File: config.mk
export PLATFORM = asap7
export DESIGN_NAME = output_fill_multi
export DESIGN_NICKNAME = d
export VERILOG_FILES = /design/src/rtl/output_fill_multi.sv
export SDC_FILE = /design/constraint.sdc
export NUM_CORES = 1
export LEC_CHECK = 0
export BUFFER_PORTS_ARGS = -buffer_cell BUFx2_ASAP7_75t_R
export CORE_ASPECT_RATIO = 1.25
export CORE_MARGIN = 1.5
export CORE_UTILIZATION = 55
export CORNER = BC
export CTS_CLUSTER_DIAMETER = 5
export DETAILED_ROUTE_END_ITERATION = 8
export HOLD_SLACK_MARGIN = 10.0
export PLACE_DENSITY = 0.79
export SLEW_MARGIN = 20
export SYNTH_ARGS = -nofsm -noshare
export SYNTH_HDL_FRONTEND = slang
export SYNTH_SLANG_ARGS = --single-unit
File: constraint.sdc
# times in ps, capacitances in fF
create_clock -name w_clk -period 570 [get_ports w_clk]
set_input_delay 28.5 -clock w_clk [delete_from_list [all_inputs] [get_ports w_clk]]
set_output_delay 28.5 -clock w_clk [all_outputs]
set_load 1 [all_outputs]
File: src/rtl/output_fill_multi.sv
// Output feature-map writer: accepts one NUM_CH-wide beat per pixel, applies optional ReLU,
// and serialises the channels to base + ch*stride + pixel, one registered write per cycle.
module output_fill_multi #(
  parameter int DATA_W = 16,
  parameter int ADDR_W = 10,
  parameter int NUM_CH = 4,
  parameter int SIZE_W = 8
) (
  input  logic                     w_clk,
  input  logic                     reset,
  input  logic                     start,
  input  logic [ADDR_W-1:0]        base_address,
  input  logic [SIZE_W-1:0]        featuremap_size,
  input  logic [ADDR_W-1:0]        channel_stride,
  input  logic                     relu_en,
  input  logic                     in_valid,
  input  logic [NUM_CH*DATA_W-1:0] in_data,
  output logic                     in_ready,
  output logic                     write_enable,
  output logic [ADDR_W-1:0]        c_address,
  output logic [DATA_W-1:0]        w_data,
  output logic                     busy,
  output logic                     done,
  output logic                     addr_wrap
);

  localparam int CH_W  = (NUM_CH > 1) ? $clog2(NUM_CH) : 1;
  localparam int SUM_W = ADDR_W + CH_W + SIZE_W + 2;

  typedef enum logic [1:0] {IDLE, ACCEPT, WRITE, DONE} state_t;

  state_t                   state_q, state_d;
  logic [CH_W-1:0]          ch_q, ch_d;
  logic [SIZE_W-1:0]        pixel_q, pixel_d;
  logic [SIZE_W-1:0]        size_q, size_d;
  logic [ADDR_W-1:0]        base_q, base_d;
  logic [ADDR_W-1:0]        stride_q, stride_d;
  logic                     relu_q, relu_d;
  logic [NUM_CH*DATA_W-1:0] hold_q, hold_d;
  logic                     in_ready_q, in_ready_d;
  logic                     we_q, we_d;
  logic [ADDR_W-1:0]        addr_q, addr_d;
  logic [DATA_W-1:0]        wdata_q, wdata_d;
  logic                     busy_q, busy_d;
  logic                     done_q, done_d;
  logic                     wrap_q, wrap_d;
  logic [DATA_W-1:0]        sel;
  logic [SUM_W-1:0]         sum;

  always_ff @(posedge w_clk or posedge reset) begin
    if (reset) begin
      state_q    <= IDLE;
      ch_q       <= '0;
      pixel_q    <= '0;
      size_q     <= '0;
      base_q     <= '0;
      stride_q   <= '0;
      relu_q     <= 1'b0;
      hold_q     <= '0;
      in_ready_q <= 1'b0;
      we_q       <= 1'b0;
      addr_q     <= '0;
      wdata_q    <= '0;
      busy_q     <= 1'b0;
      done_q     <= 1'b0;
      wrap_q     <= 1'b0;
    end else begin
      state_q    <= state_d;
      ch_q       <= ch_d;
      pixel_q    <= pixel_d;
      size_q     <= size_d;
      base_q     <= base_d;
      stride_q   <= stride_d;
      relu_q     <= relu_d;
      hold_q     <= hold_d;
      in_ready_q <= in_ready_d;
      we_q       <= we_d;
      addr_q     <= addr_d;
      wdata_q    <= wdata_d;
      busy_q     <= busy_d;
      done_q     <= done_d;
      wrap_q     <= wrap_d;
    end
  end

  always_comb begin
    state_d  = state_q;
    ch_d     = ch_q;
    pixel_d  = pixel_q;
    size_d   = size_q;
    base_d   = base_q;
    stride_d = stride_q;
    relu_d   = relu_q;
    hold_d   = hold_q;
    unique case (state_q)
      IDLE: begin
        if (start) begin
          base_d   = base_address;
          stride_d = channel_stride;
          size_d   = featuremap_size;
          relu_d   = relu_en;
          pixel_d  = '0;
          ch_d     = '0;
          state_d  = (featuremap_size == '0) ? DONE : ACCEPT;
        end
      end
      ACCEPT: begin
        if (in_valid && in_ready_q) begin
          hold_d  = in_data;
          ch_d    = '0;
          state_d = WRITE;
        end
      end
      WRITE: begin
        if (ch_q == CH_W'(NUM_CH - 1)) begin
          ch_d    = '0;
          pixel_d = pixel_q + SIZE_W'(1);
          state_d = ({1'b0, pixel_q} + (SIZE_W+1)'(1) == {1'b0, size_q}) ? DONE : ACCEPT;
        end else begin
          ch_d = ch_q + CH_W'(1);
        end
      end
      DONE:    state_d = IDLE;
      default: state_d = IDLE;
    endcase
  end

  // Output registers are loaded from the next-state values so each write lands one cycle after its decision.
  always_comb begin
    in_ready_d = (state_d == ACCEPT);
    busy_d     = (state_d == ACCEPT) || (state_d == WRITE);
    done_d     = (state_d == DONE);
    we_d       = (state_d == WRITE);
    addr_d     = addr_q;
    wdata_d    = wdata_q;
    wrap_d     = wrap_q;
    sel        = '0;
    for (int c = 0; c < NUM_CH; c++) begin
      if (ch_d == CH_W'(c)) sel = hold_d[c*DATA_W +: DATA_W];
    end
    sum = SUM_W'(base_d) + SUM_W'(ch_d) * SUM_W'(stride_d) + SUM_W'(pixel_d);
    if (state_q == IDLE && start) wrap_d = 1'b0;
    if (we_d) begin
      addr_d  = sum[ADDR_W-1:0];
      wdata_d = (relu_d && sel[DATA_W-1]) ? '0 : sel;
      if (|sum[SUM_W-1:ADDR_W]) wrap_d = 1'b1;
    end
  end

  assign in_ready     = in_ready_q;
  assign write_enable = we_q;
  assign c_address    = addr_q;
  assign w_data       = wdata_q;
  assign busy         = busy_q;
  assign done         = done_q;
  assign addr_wrap    = wrap_q;

endmodule

Yosys cells after proc, flatten, opt, wreduce, memory -nomap -nowiden
Index checks and enable logic that the tools add are counted.
{"block": "word_totals", "regBits": 136, "latchBits": 0, "mem_bits_rw": 0, "romBits": 0, "inputBits": 97, "out_inout_bits": 31, "word_cells": 70, "memories": 0}
{"block": "classes", "add_sub_neg": 5, "n_mul": 1, "div_mod_pow": 0, "order_cmp": 0, "n_eq_ne": 11, "shift": 0, "mux": 29, "n_bitwise": 0, "reduce_logical": 9}
{"op": "$mux W64", "count": 2}
{"op": "$mux W16", "count": 5}
{"op": "$mux W10", "count": 4}
{"op": "$mux W2", "count": 8}
{"op": "$mux W8", "count": 2}
{"op": "$pmux W8 S2", "count": 1}
{"op": "$add A13 B8 Y14", "count": 1}
{"op": "$eq A2 B2 Y1 const B", "count": 7}
{"op": "$add A10 B12 Y13", "count": 1}
{"op": "$mul A2 B10 Y12", "count": 1}
{"op": "$reduce_or A12 Y1", "count": 1}
{"op": "$add A8 B1 Y9 const B", "count": 1}
{"op": "$eq A9 B8 Y1", "count": 1}
{"op": "$add A8 B1 Y8 const B", "count": 1}
{"op": "$logic_not A8 Y1", "count": 1}
{"op": "$pmux W2 S4", "count": 1}
{"op": "$eq A2 B1 Y1 const B", "count": 3}
{"op": "$pmux W2 S3", "count": 1}
{"op": "$mux W1", "count": 5}
{"op": "$logic_not A2 Y1", "count": 2}
{"op": "$logic_and A1 B1 Y1", "count": 3}
{"op": "$add A2 B1 Y2 const B", "count": 1}
{"op": "$reduce_and A2 Y1", "count": 1}
{"op": "$logic_or A1 B1 Y1", "count": 1}

Depth between registers and ports, before layout
Gate-level depths: netlist (run 1).
{"block": "depth", "ltp_word": 10, "depth_mapped": 23, "mapped_depth_nobuf": 19}

Worst setup path before layout (run 1)
Ideal clock, no wire load.
{"block": "synth_path", "path_type": "flip-flop to flip-flop", "startpoint": "register state_q[1]", "endpoint": "register wrap_q, in the netlist addr_wrap", "setup_time_ps": 15.3, "arrival_time_ps": 517.6, "required_ps": 554.7, "setup_slack_ps": 37.1, "stages_incl_launch_ff": 23, "path_buffers": 3, "period_less_slack_ps": 532.9, "path_cell_list": "DFFASRHQNx1 -> BUFx4f -> INVx2 -> OA211x2 -> OR3x2 -> INVx2 -> BUFx2 -> BUFx2 -> AND2x2 -> FAx1 -> INVx1 -> FAx1 -> INVx1 -> FAx1 -> MAJx2 -> MAJx2 -> MAJx2 -> MAJx2 -> MAJx2 -> MAJx2 -> MAJx2 -> AND5x1 -> AOI221x1"}
{"block": "synth_via", "elab_chain_len": 8, "elab_cells_between_ends": 21, "cone_classes": "add/sub (2); mul (1); eq/ne (4); mux (11); reduce/logical (3)"}
{"item": "from (decl)", "line_no": "32", "text": "state_t state_q, state_d;"}
{"item": "from (signal assigned)", "line_no": "68", "text": "state_q <= state_d;"}
{"item": "$eq A2 B2 Y1, or another cell as far along", "line_no": "95", "text": "unique case (state_q)"}
{"item": "$pmux W2 S3 (*)", "line_no": "95"}
{"item": "named net ch_d[0]", "line_no": "33", "text": "logic [CH_W-1:0] ch_q, ch_d;"}
{"item": "$mul A2 B10 Y12 (*)", "line_no": "141", "text": "sum = SUM_W'(base_d) + SUM_W'(ch_d) * SUM_W'(stride_d) + SUM_W'(pixel_d);"}
{"item": "$add A10 B12 Y13 (*)", "line_no": "141"}
{"item": "$add A13 B8 Y14 (*)", "line_no": "141"}
{"item": "$reduce_or A12 Y1 (*)", "line_no": "146", "text": "if (|sum[SUM_W-1:ADDR_W]) wrap_d = 1'b1;"}
{"item": "$mux W1 (*)", "line_no": "146"}
{"item": "$mux W1 (*)", "line_no": "143", "text": "if (we_d) begin"}
{"item": "named net wrap_d", "line_no": "46", "text": "logic wrap_q, wrap_d;"}
{"item": "to (signal assigned)", "line_no": "82", "text": "wrap_q <= wrap_d;"}
{"item": "to (decl)", "line_no": "46"}
Mark *: on every way through the listed nets, which the timed path passes. The rest lies on a longest branch.
A chain may end at the register's enable or synchronous reset.

Worst setup path after layout (run 1)
{"block": "layout_path", "startpoint": "register state_q[0]", "endpoint": "register wrap_q, in the netlist addr_wrap"}
{"block": "layout_via", "elab_chain_len": 8, "elab_cells_between_ends": 21, "cone_classes": "add/sub (2); mul (1); eq/ne (4); mux (11); reduce/logical (3)"}
{"item": "$eq A2 B2 Y1, or another cell as far along", "line_no": "95"}
{"item": "$pmux W2 S3 / $mux W10 (equally long branches)", "line_no": "95"}
{"item": "$mul A2 B10 Y12", "line_no": "141"}
{"item": "$add A10 B12 Y13", "line_no": "141"}
{"item": "$add A13 B8 Y14", "line_no": "141"}
{"item": "$reduce_or A12 Y1", "line_no": "146"}
{"item": "$mux W1", "line_no": "146"}
{"item": "$mux W1 (*)", "line_no": "143"}
{"item": "named net wrap_d", "line_no": "46"}
Marked as above.

==> impl_metrics.ini, run 1 <==
[clocking]
htreeDepth = 4
root_buffer = BUFx4
tritoncts = built
clockBufferDepth = 2
cts_resized = 0
clock-sinks = 136
clk_pin_slew_ps = 12
cts_buffers = 17
insertion_delay_ps = 63

[synthesis]
synth_comb_area_leader = simple AND/OR/NAND/NOR gates
ys.warnings.count = 1
synth_fa_ha_area_share_pct = 3.62
yosys.area.top_type = DFFASRHQNx1
synth.avg_cell_area_sq_um = 0.149
postSynthCellCount = 739
synthXorXnorAreaFrac_pct = 4.56
synthTopCellsByArea = DFFASRHQNx1 47%, AO21x1 8.0%, NOR2x1 7.2%
ys.flop_type = DFFASRHQNx1
synth-seq-area-share_pct = 46.9
synthArstFlopShare_pct = 100
synth-simple-area-share_pct = 19.3
ys_ff_latch = 136
synth_area_sq_um = 110
synth.distinct_cells = 43
synth_compound_area_share_pct = 19.1
synth_top_area_share_pct = 46.9

[routing]
dr_wl_m4_um = 244
drtPass1Iterations = 4
via_per_inst = 6.39
drc = 0
m2_length_um = 799
routedWlPerCell_um = 1.86
dr_wl_m3_um = 1430
postRouteAntennaNets = 0
drt_wl_total_um = 2590
vias = 8896
drt_first_iter_violations = 333

[sta]
setup_ws_ps = 17.9
relSlewSlack_pct = 17.3
timing.final.hold_violations = 0
rsz0062_at_grt = no
clock.fmax_ghz = 1.81
finalSetupViolations = 0
finClkSkew_ps = 4.17
period_share_pct = 96.9
worst_pin_slew_ps = 265
slew_violations = 0
tns_ps = 0
fin_crit_ps = 552

[power]
leakagePower_nw = 77.2
power_density_nw_per_um2 = 16500
max-vdd-ir-drop_v = 0.00444

[final_layout]
area_delta_synth_final_pct = 37.7
final_common_cell = BUFx2
diodes = 0
nets = 1376
layout-drive-gt1-share_pct = 48.3
final_area_sq_um = 151
layout_common_cells = 408 x BUFx2, 136 x DFFASRHQNx1, 136 x TIEHIx1

[die]
core_area_sq_um = 197
die-area_sq_um = 294
row_count = 58
die_h_um = 18.8
start_util_pct = 55.8
die_w_um = 15.6
boundaryPins = 128

[placement]
place_hpwl_um = 1720
placed_area_sq_um = 125
io_buffer_count = 127
preCtsSetupSlack_ps = 25.7
gp_congestion = 0.578

[flow_run]
cap_violations = 0

[worst_setup_path]
worstSetupPathType = register to register
cp_max_fo = 24
critPathRequiredTime_ps = 616
cp-end-kind = register
critPathLaunchType = register
worstPathArrival_ps = 598

[global_routing]
grt_max_degree = 132
grt_pass1_wl_um = 4060
grt_use_total_pct = 10.6
grt_pass1_vias = 8416
gr-total-overflow = 0

[run_status]
status = finished clean

[hold_path]
min_path_type = primary input to register
[synth_stat cells, types with 2 or more instances]
master       number
AO32x1            8
BUFx4f            3
INVx2             2
OAI21x1           7
AOI21x1           7
OR5x1             2
DFFASRHQNx1     136
XOR2x2            9
OA21x2           22
NAND2x1          27
FAx1             15
XNOR2x1           3
MAJx2             7
OR2x2            42
XNOR2x2          19
BUFx2            32
AND3x1           13
AND4x1            8
OR4x1             9
BUFx3             4
OR3x1            13
AO32x2           10
OA211x2          22
NOR2x1           90
OAI22x1           2
AO21x1          101
BUFx6f            7
AO221x1          16
INVx1            64
AND2x2           25
OA22x2            2
[cell type report]
type	instances	area (sq um)
inverters	67	3.02
well taps	116	3.38
clock buffers	18	3.44
multi-input cells	489	51.3
flip-flops and latches	136	51.6
clock inverters	14	1.82
tie cells	136	5.95
fillers	929	45.6
repair buffers	417	31.0
[worst max-delay path, stage by stage, from the launching register on]
cell,delay (ps)
DFFASRHQNx1,72
OA211x2,50
OR3x2,28
INVx2,27
BUFx6f,27
AND2x2,20
AO32x1,23
FAx1,50
INVx1,21
FAx1,26
MAJx2,29
MAJx2,22
MAJx2,21
MAJx2,22
MAJx2,21
MAJx2,22
MAJx2,19
AND5x1,19
AOI221x1,11
[through the flow]
stage	power [mW]	util (%)	hold WS, ps	std cells
final	2.50	76.9	13.4	1393
after global routing	2.57	76.9	10.3	1393
after CTS	2.45	74.7	-17.1	1337
after detailed placement	1.95	63.7	44.9	1080
after global placement	1.94	63.7	44.8	1080
after floorplan	1.80	-	32.6	874
[kinds of logic (layout without fill, tap and decap cells)]
family,count (synthesis),count (layout)
adder cells (fa/ha/maj),22,22
XOR/XNOR,31,31
AND/OR/NAND/NOR,235,235
other,1,136
buffers and inverters,113,516
flip-flops,136,136
AO/OA/AOI/OAI,201,201
[sequential cells by signal, indices dropped and copies added, names as in the netlist]
register,count
pixel_q,8
done,1
size_q,8
relu_q,1
hold_q,64
ch_q,2
stride_q,10
addr_wrap,1
w_data,16
busy,1
write_enable,1
c_address,10
base_q,10
in_ready,1
state_q,2
[repair_timing]
| item | CTS | global route |
|---|---|---|
| hold endpoints to repair | 98 | 64 |
| hold buffers | 225 | 55 |
| setup buffers | 0 | 0 |
[power by group]
group	internal, mW	switching [mW]
clock	0.186	0.168
sequential	0.589	0.0857
combinational	0.792	0.673
[layer usage]
metal / global-route usage [%] / part of all wire (%) / up-vias
M1: - / - / 3372
M2: 21.7 / 31 / 4802
M3: 24.2 / 55 / 626
M4: 2.30 / 9.4 / 96
M5: 3.34 / 4.2 / 0
M6: 0 / 0 / 0
M7: 0 / 0 / -
[worst paths after layout]
path,startpoint,endpoint,slack (ps),cells after the start
max,state_q[0],addr_wrap,18,18
min,base_address[0],base_q[0],13,4
max reg2reg,state_q[0],addr_wrap,18,18
min reg2reg,w_data[11],w_data[11],47,2
max in group asynchronous,reset,stride_q[0],456,6
min in group asynchronous,reset,w_data[0],20,5
(Power assumes the default switching activity.)
==> run 2: changes to the inputs <==
- CORE_ASPECT_RATIO: 1.25 -> not set
==> run 2 against run 1 <==
- sequential power about the same
- wire length increased by 0.54%
- largest power group unchanged
- sequential cell count unchanged
- hold slack got worse by 3.4 ps
- via count rose by 2.7%
- fmax increased by 2.3%
- critical path depth unchanged
==> impl_metrics.ini, run 2 (synthesized netlist as in run 1, its figures left out) <==
[global_routing]
gr-total-overflow = 0
grt_use_total_pct = 10.4
grt_pass1_vias = 8068
grt_max_degree = 131
grt_pass1_wl_um = 4050

[clocking]
htreeDepth = 4
clk_pin_slew_ps = 12
root_buffer = BUFx4
insertion_delay_ps = 65
cts_resized = 0
clock-sinks = 136
cts_buffers = 17
clockBufferDepth = 2
tritoncts = built

[worst_setup_path]
critPathLaunchType = register
critPathBufInv = 1
cp-end-kind = register
worstSetupPathType = register to register
startpoint = state_q[0]
max_stage_delay_ps = 72
critPathRequiredTime_ps = 617
cpMostUsedCell = MAJx2
cp.depth = 18
cp_cell_sequence = AND3x1, NOR2x1, AO21x1, NAND2x1, XNOR2x2, AO32x1, FAx1, INVx1, FAx1, MAJx2, MAJx2, MAJx2, MAJx2, MAJx2, MAJx2, MAJx2, AND5x1, AOI221x1
cp_max_fo = 10
rr_startpoint = state_q[0]
worstPathArrival_ps = 586
slowest_stage = DFFASRHQNx1
crit_family = adder cells
r2r_cells = 18

[sta]
finClkSkew_ps = 6.87
clock.fmax_ghz = 1.85
slew_violations = 0
period_share_pct = 94.6
rsz0062_at_grt = no
relSlewSlack_pct = 7.09
hold_ws_ps = 10.0
fin_crit_ps = 539
finalSetupViolations = 0
timing.final.hold_violations = 0
worst_pin_slew_ps = 297
tns_ps = 0

[routing]
vias = 9134
drt_first_iter_violations = 419
drc = 0
drt_wl_total_um = 2600
drtPass1Iterations = 4
postRouteAntennaNets = 0
via_per_inst = 6.64
routedWlPerCell_um = 1.89

[hold_path]
min_from = base_address[0]
min_delay_path_depth = 4
min_path_type = primary input to register

[final_layout]
layout_common_cells = 406 x BUFx2, 136 x DFFASRHQNx1, 136 x TIEHIx1
diodes = 0
top_register = hold_q
layout-drive-gt1-share_pct = 48.2
area_delta_synth_final_pct = 37.3
final_common_cell = BUFx2
nets = 1374
largest_register_ffs = 64

[run_status]
status = finished clean

[flow_run]
cap_violations = 0

[die]
start_util_pct = 56.7
core_area_sq_um = 194
row_count = 51
die_w_um = 17.1
die_h_um = 17.1
die-area_sq_um = 294
boundaryPins = 128

[placement]
io_buffer_count = 127
place_hpwl_um = 1660
gp_congestion = 0.556

[power]
leakagePower_nw = 77.4
max-vdd-ir-drop_v = 0.00604
power_density_nw_per_um2 = 16700
-- run 2: cell count changes in the layout (fill, tap and decap cells not counted), sizes merged --
cell and delta:
BUF +1, INV -4
-- run 2: final cells by class --
type / count / area (sq um)
multi-input combinational: 489 / 51.3
clock buffer: 21 / 4.14
tap: 102 / 2.97
fill: 928 / 43.1
timing repair buffer: 415 / 30.6
inverter: 67 / 3.02
sequential: 136 / 51.6
clock inverter: 10 / 1.37
tie: 136 / 5.95
-- run 2: worst reg2reg max path, stage delays in order, from the launching register on --
cell and delay [ps]:
DFFASRHQNx1 72, AND3x1 52, NOR2x1 13, AO21x1 24, NAND2x1 13, XNOR2x2 28, AO32x1 27, FAx1 59
INVx1 21, FAx1 26, MAJx2 29, MAJx2 22, MAJx2 21, MAJx2 22, MAJx2 21, MAJx2 22
MAJx2 19, AND5x1 19, AOI221x1 11
-- run 2: path summary, 6_finish.rpt --
kind	end	slack, ps
worst max-delay path	addr_wrap	31
min in group asynchronous	base_q[0]	12
max in group asynchronous	hold_q[42]	403
worst min-delay path	base_q[0]	10
worst min register to register	w_data[12]	46
worst max register to register	addr_wrap	31
-- run 2: routing by layer --
metal  vias to the layer above  part of all wire [%]  global-route usage, %  routed length (um)
M4                          96                    13                   2.58                 337
M5                           0                   3.5                   3.19                  92
M7                           -                     0                      0                   0
M1                        3368                     -                      -                   -
M6                           0                     0                      0                   0
M3                         741                    49                   19.9                1270
M2                        4929                    35                   25.5                 904
-- run 2: power by group --
group / internal [mW] / switching (mW) / leakage, nW / total, mW
clock: 0.216 / 0.160 / 4.68 / 0.375
sequential: 0.590 / 0.0866 / 15.5 / 0.677
combinational: 0.795 / 0.669 / 57.2 / 1.46
total: 1.60 / 0.916 / 77.4 / 2.52
-- run 2: per-stage QoR --
| step | setup WS, ps | instance area, sq um | power (mW) | utilization (%) | std cells |
|---|---|---|---|---|---|
| 2_1_floorplan | 37.1 | 116 | 1.80 | - | 874 |
| 3_3_place_gp | 49.8 | 125 | 1.93 | 64.4 | 1066 |
| 3_5_place_dp | 41.4 | 125 | 1.94 | 64.4 | 1066 |
| 4_1_cts | 38.6 | 147 | 2.46 | 75.6 | 1319 |
| 5_1_grt | 15.4 | 151 | 2.60 | 77.8 | 1376 |
| 6_report | 30.5 | 151 | 2.52 | 77.8 | 1376 |
-- run 2: timing repair --
action | in CTS | in global routing
hold buffers | 222 | 56
setup buffers | 0 | 0
hold endpoints to repair | 96 | 31
==> run 3: changes to the inputs <==
- RECOVER_POWER: not set -> 50
==> run 3 against run 2 <==
- highest routed layer unchanged
- via count about the same
- utilization hardly changed
- global-route usage unchanged
- sequential share of layout area about the same
- the run now ends with max-capacitance violations, max-slew violations unresolved
- hold slack stayed put
==> impl_metrics.ini, run 3 (synthesized netlist as in run 1, its figures left out) <==
[run_status]
status = complete, but fails checks
failed_checks = max-capacitance violations, max-slew violations

[power]
p_clk_share_pct = 14.9
power_density_nw_per_um2 = 16700
p_sw_mw = 0.916
seqPwrFrac_pct = 26.9
p_comb_share_pct = 58.2
switching_share_pct = 36.4
total_power_mw = 2.52
intPower_mw = 1.60
max-vdd-ir-drop_v = 0.00605
leakagePower_nw = 77.4

[routing]
routedWlPerCell_um = 1.89
drt_first_iter_violations = 419
dr_wl_m4_um = 337
m2_length_um = 904
drc = 0
drt_wl_total_um = 2600
postRouteAntennaNets = 0
vias = 9133
via_per_inst = 6.64
dr_wl_m3_um = 1270
drtPass1Iterations = 4

[clocking]
cts_buffers = 17
clock-sinks = 136
tritoncts = built
htreeDepth = 4
clockBufferDepth = 2
clk_pin_slew_ps = 12
insertion_delay_ps = 65
root_buffer = BUFx4

[sta]
fin_crit_ps = 539
rsz0062_at_grt = no
finClkSkew_ps = 6.87
tns_ps = 0
timing.final.hold_violations = 0
finalSetupViolations = 0
relSlewSlack_pct = -72.3
period_share_pct = 94.6
worst_pin_slew_ps = 551
clock.fmax_ghz = 1.85
slew_violations = 87

[final_layout]
layout_common_cells = 407 x BUFx2, 136 x DFFASRHQNx1, 136 x TIEHIx1
largest_register_ffs = 64
nets = 1374
n_fill_cell = 930
final_cells = 1376
top_register = hold_q
final_common_cell = BUFx2
multiInputGateArea_sq_um = 51.3
area_delta_synth_final_pct = 37.2
diodes = 0
layout-drive-gt1-share_pct = 48.1
final_area_sq_um = 151
seq_area_sq_um = 51.6

[hold_path]
min_path_type = primary input to register

[placement]
placed_area_sq_um = 125
place_hpwl_um = 1660
io_buffer_count = 127
placed_cells = 1066
gp_congestion = 0.556

[die]
boundaryPins = 128
die_h_um = 17.1
die_w_um = 17.1
die-area_sq_um = 294
start_util_pct = 56.7
row_count = 51
core_area_sq_um = 194

[global_routing]
gr-total-overflow = 0
grt_max_degree = 131
grt_use_total_pct = 10.4
grt_pass1_wl_um = 4050
grt_pass1_vias = 8068

[worst_setup_path]
cp-end-kind = register
worstSetupPathType = register to register
worstPathArrival_ps = 586
critPathLaunchType = register
critPathRequiredTime_ps = 617
cp_max_fo = 10

[flow_run]
cap_violations = 1
run 3: cell count changes in the layout (fill, tap and decap cells not counted):
cell,change
BUFx2,+1
INVx3,-1
INVx1,+1
BUFx3,-1
run 3: worst max-delay path: stages (launching register included):
cell and delay, ps:
DFFASRHQNx1 72, AND3x1 51, NOR2x1 13, AO21x1 24, NAND2x1 13, XNOR2x2 27, AO32x1 27, FAx1 58
INVx1 21, FAx1 26, MAJx2 28, MAJx2 22, MAJx2 21, MAJx2 22, MAJx2 21, MAJx2 22
MAJx2 19, AND5x1 19, AOI221x1 11
run 3: routing by layer:
metal	global-route usage, %	share of wire, %
M5	3.19	3.5
M3	19.9	49
M6	0	0
M2	25.5	35
M7	0	0
M4	2.58	13
run 3: path summary, 6_finish.rpt:
check | slack, ps | end | cells after the start | startpoint
worst max-delay path | 31 | addr_wrap | 18 | state_q[0]
worst min-delay path | 10 | base_q[0] | 4 | base_address[0]
worst min register to register | 46 | w_data[12] | 2 | w_data[12]
max in group asynchronous | 219 | hold_q[42] | 4 | reset
worst max register to register | 31 | addr_wrap | 18 | state_q[0]
min in group asynchronous | 108 | base_q[0] | 3 | reset
run 3: power by group through the flow:
stage,sequential (mW),combinational (mW),clock (mW)
4_1_cts,0.676,1.40,0.376
3_3_place_gp,0.681,1.25,0
6_report,0.678,1.46,0.375
2_1_floorplan,0.671,1.13,0
5_1_grt,0.686,1.52,0.390
3_5_place_dp,0.683,1.26,0
run 3: cell type report:
type,count,share of cell area [%]
Tie cell,136,3.94
Sequential cell,136,34.2
Clock inverter,10,0.908
Inverter,67,1.98
Multi-Input combinational cell,489,34.0
Clock buffer,21,2.74
Tap cell,102,1.97
Timing Repair Buffer,415,20.3
run 3: repair_timing:
item,CTS,global route
hold endpoints to repair,96,31
setup buffers,0,0
resized for setup,0,0
hold buffers,222,56
run 3: metrics by stage:
step	hold slack, ps	worst slack, ps	util, %
global route	8.56	15.4	77.8
floorplan	32.6	37.1	-
detailed placement	45.1	41.4	64.4
global placement	44.8	49.8	64.4
CTS	-17.2	38.6	75.6
finish	10.0	30.5	77.8
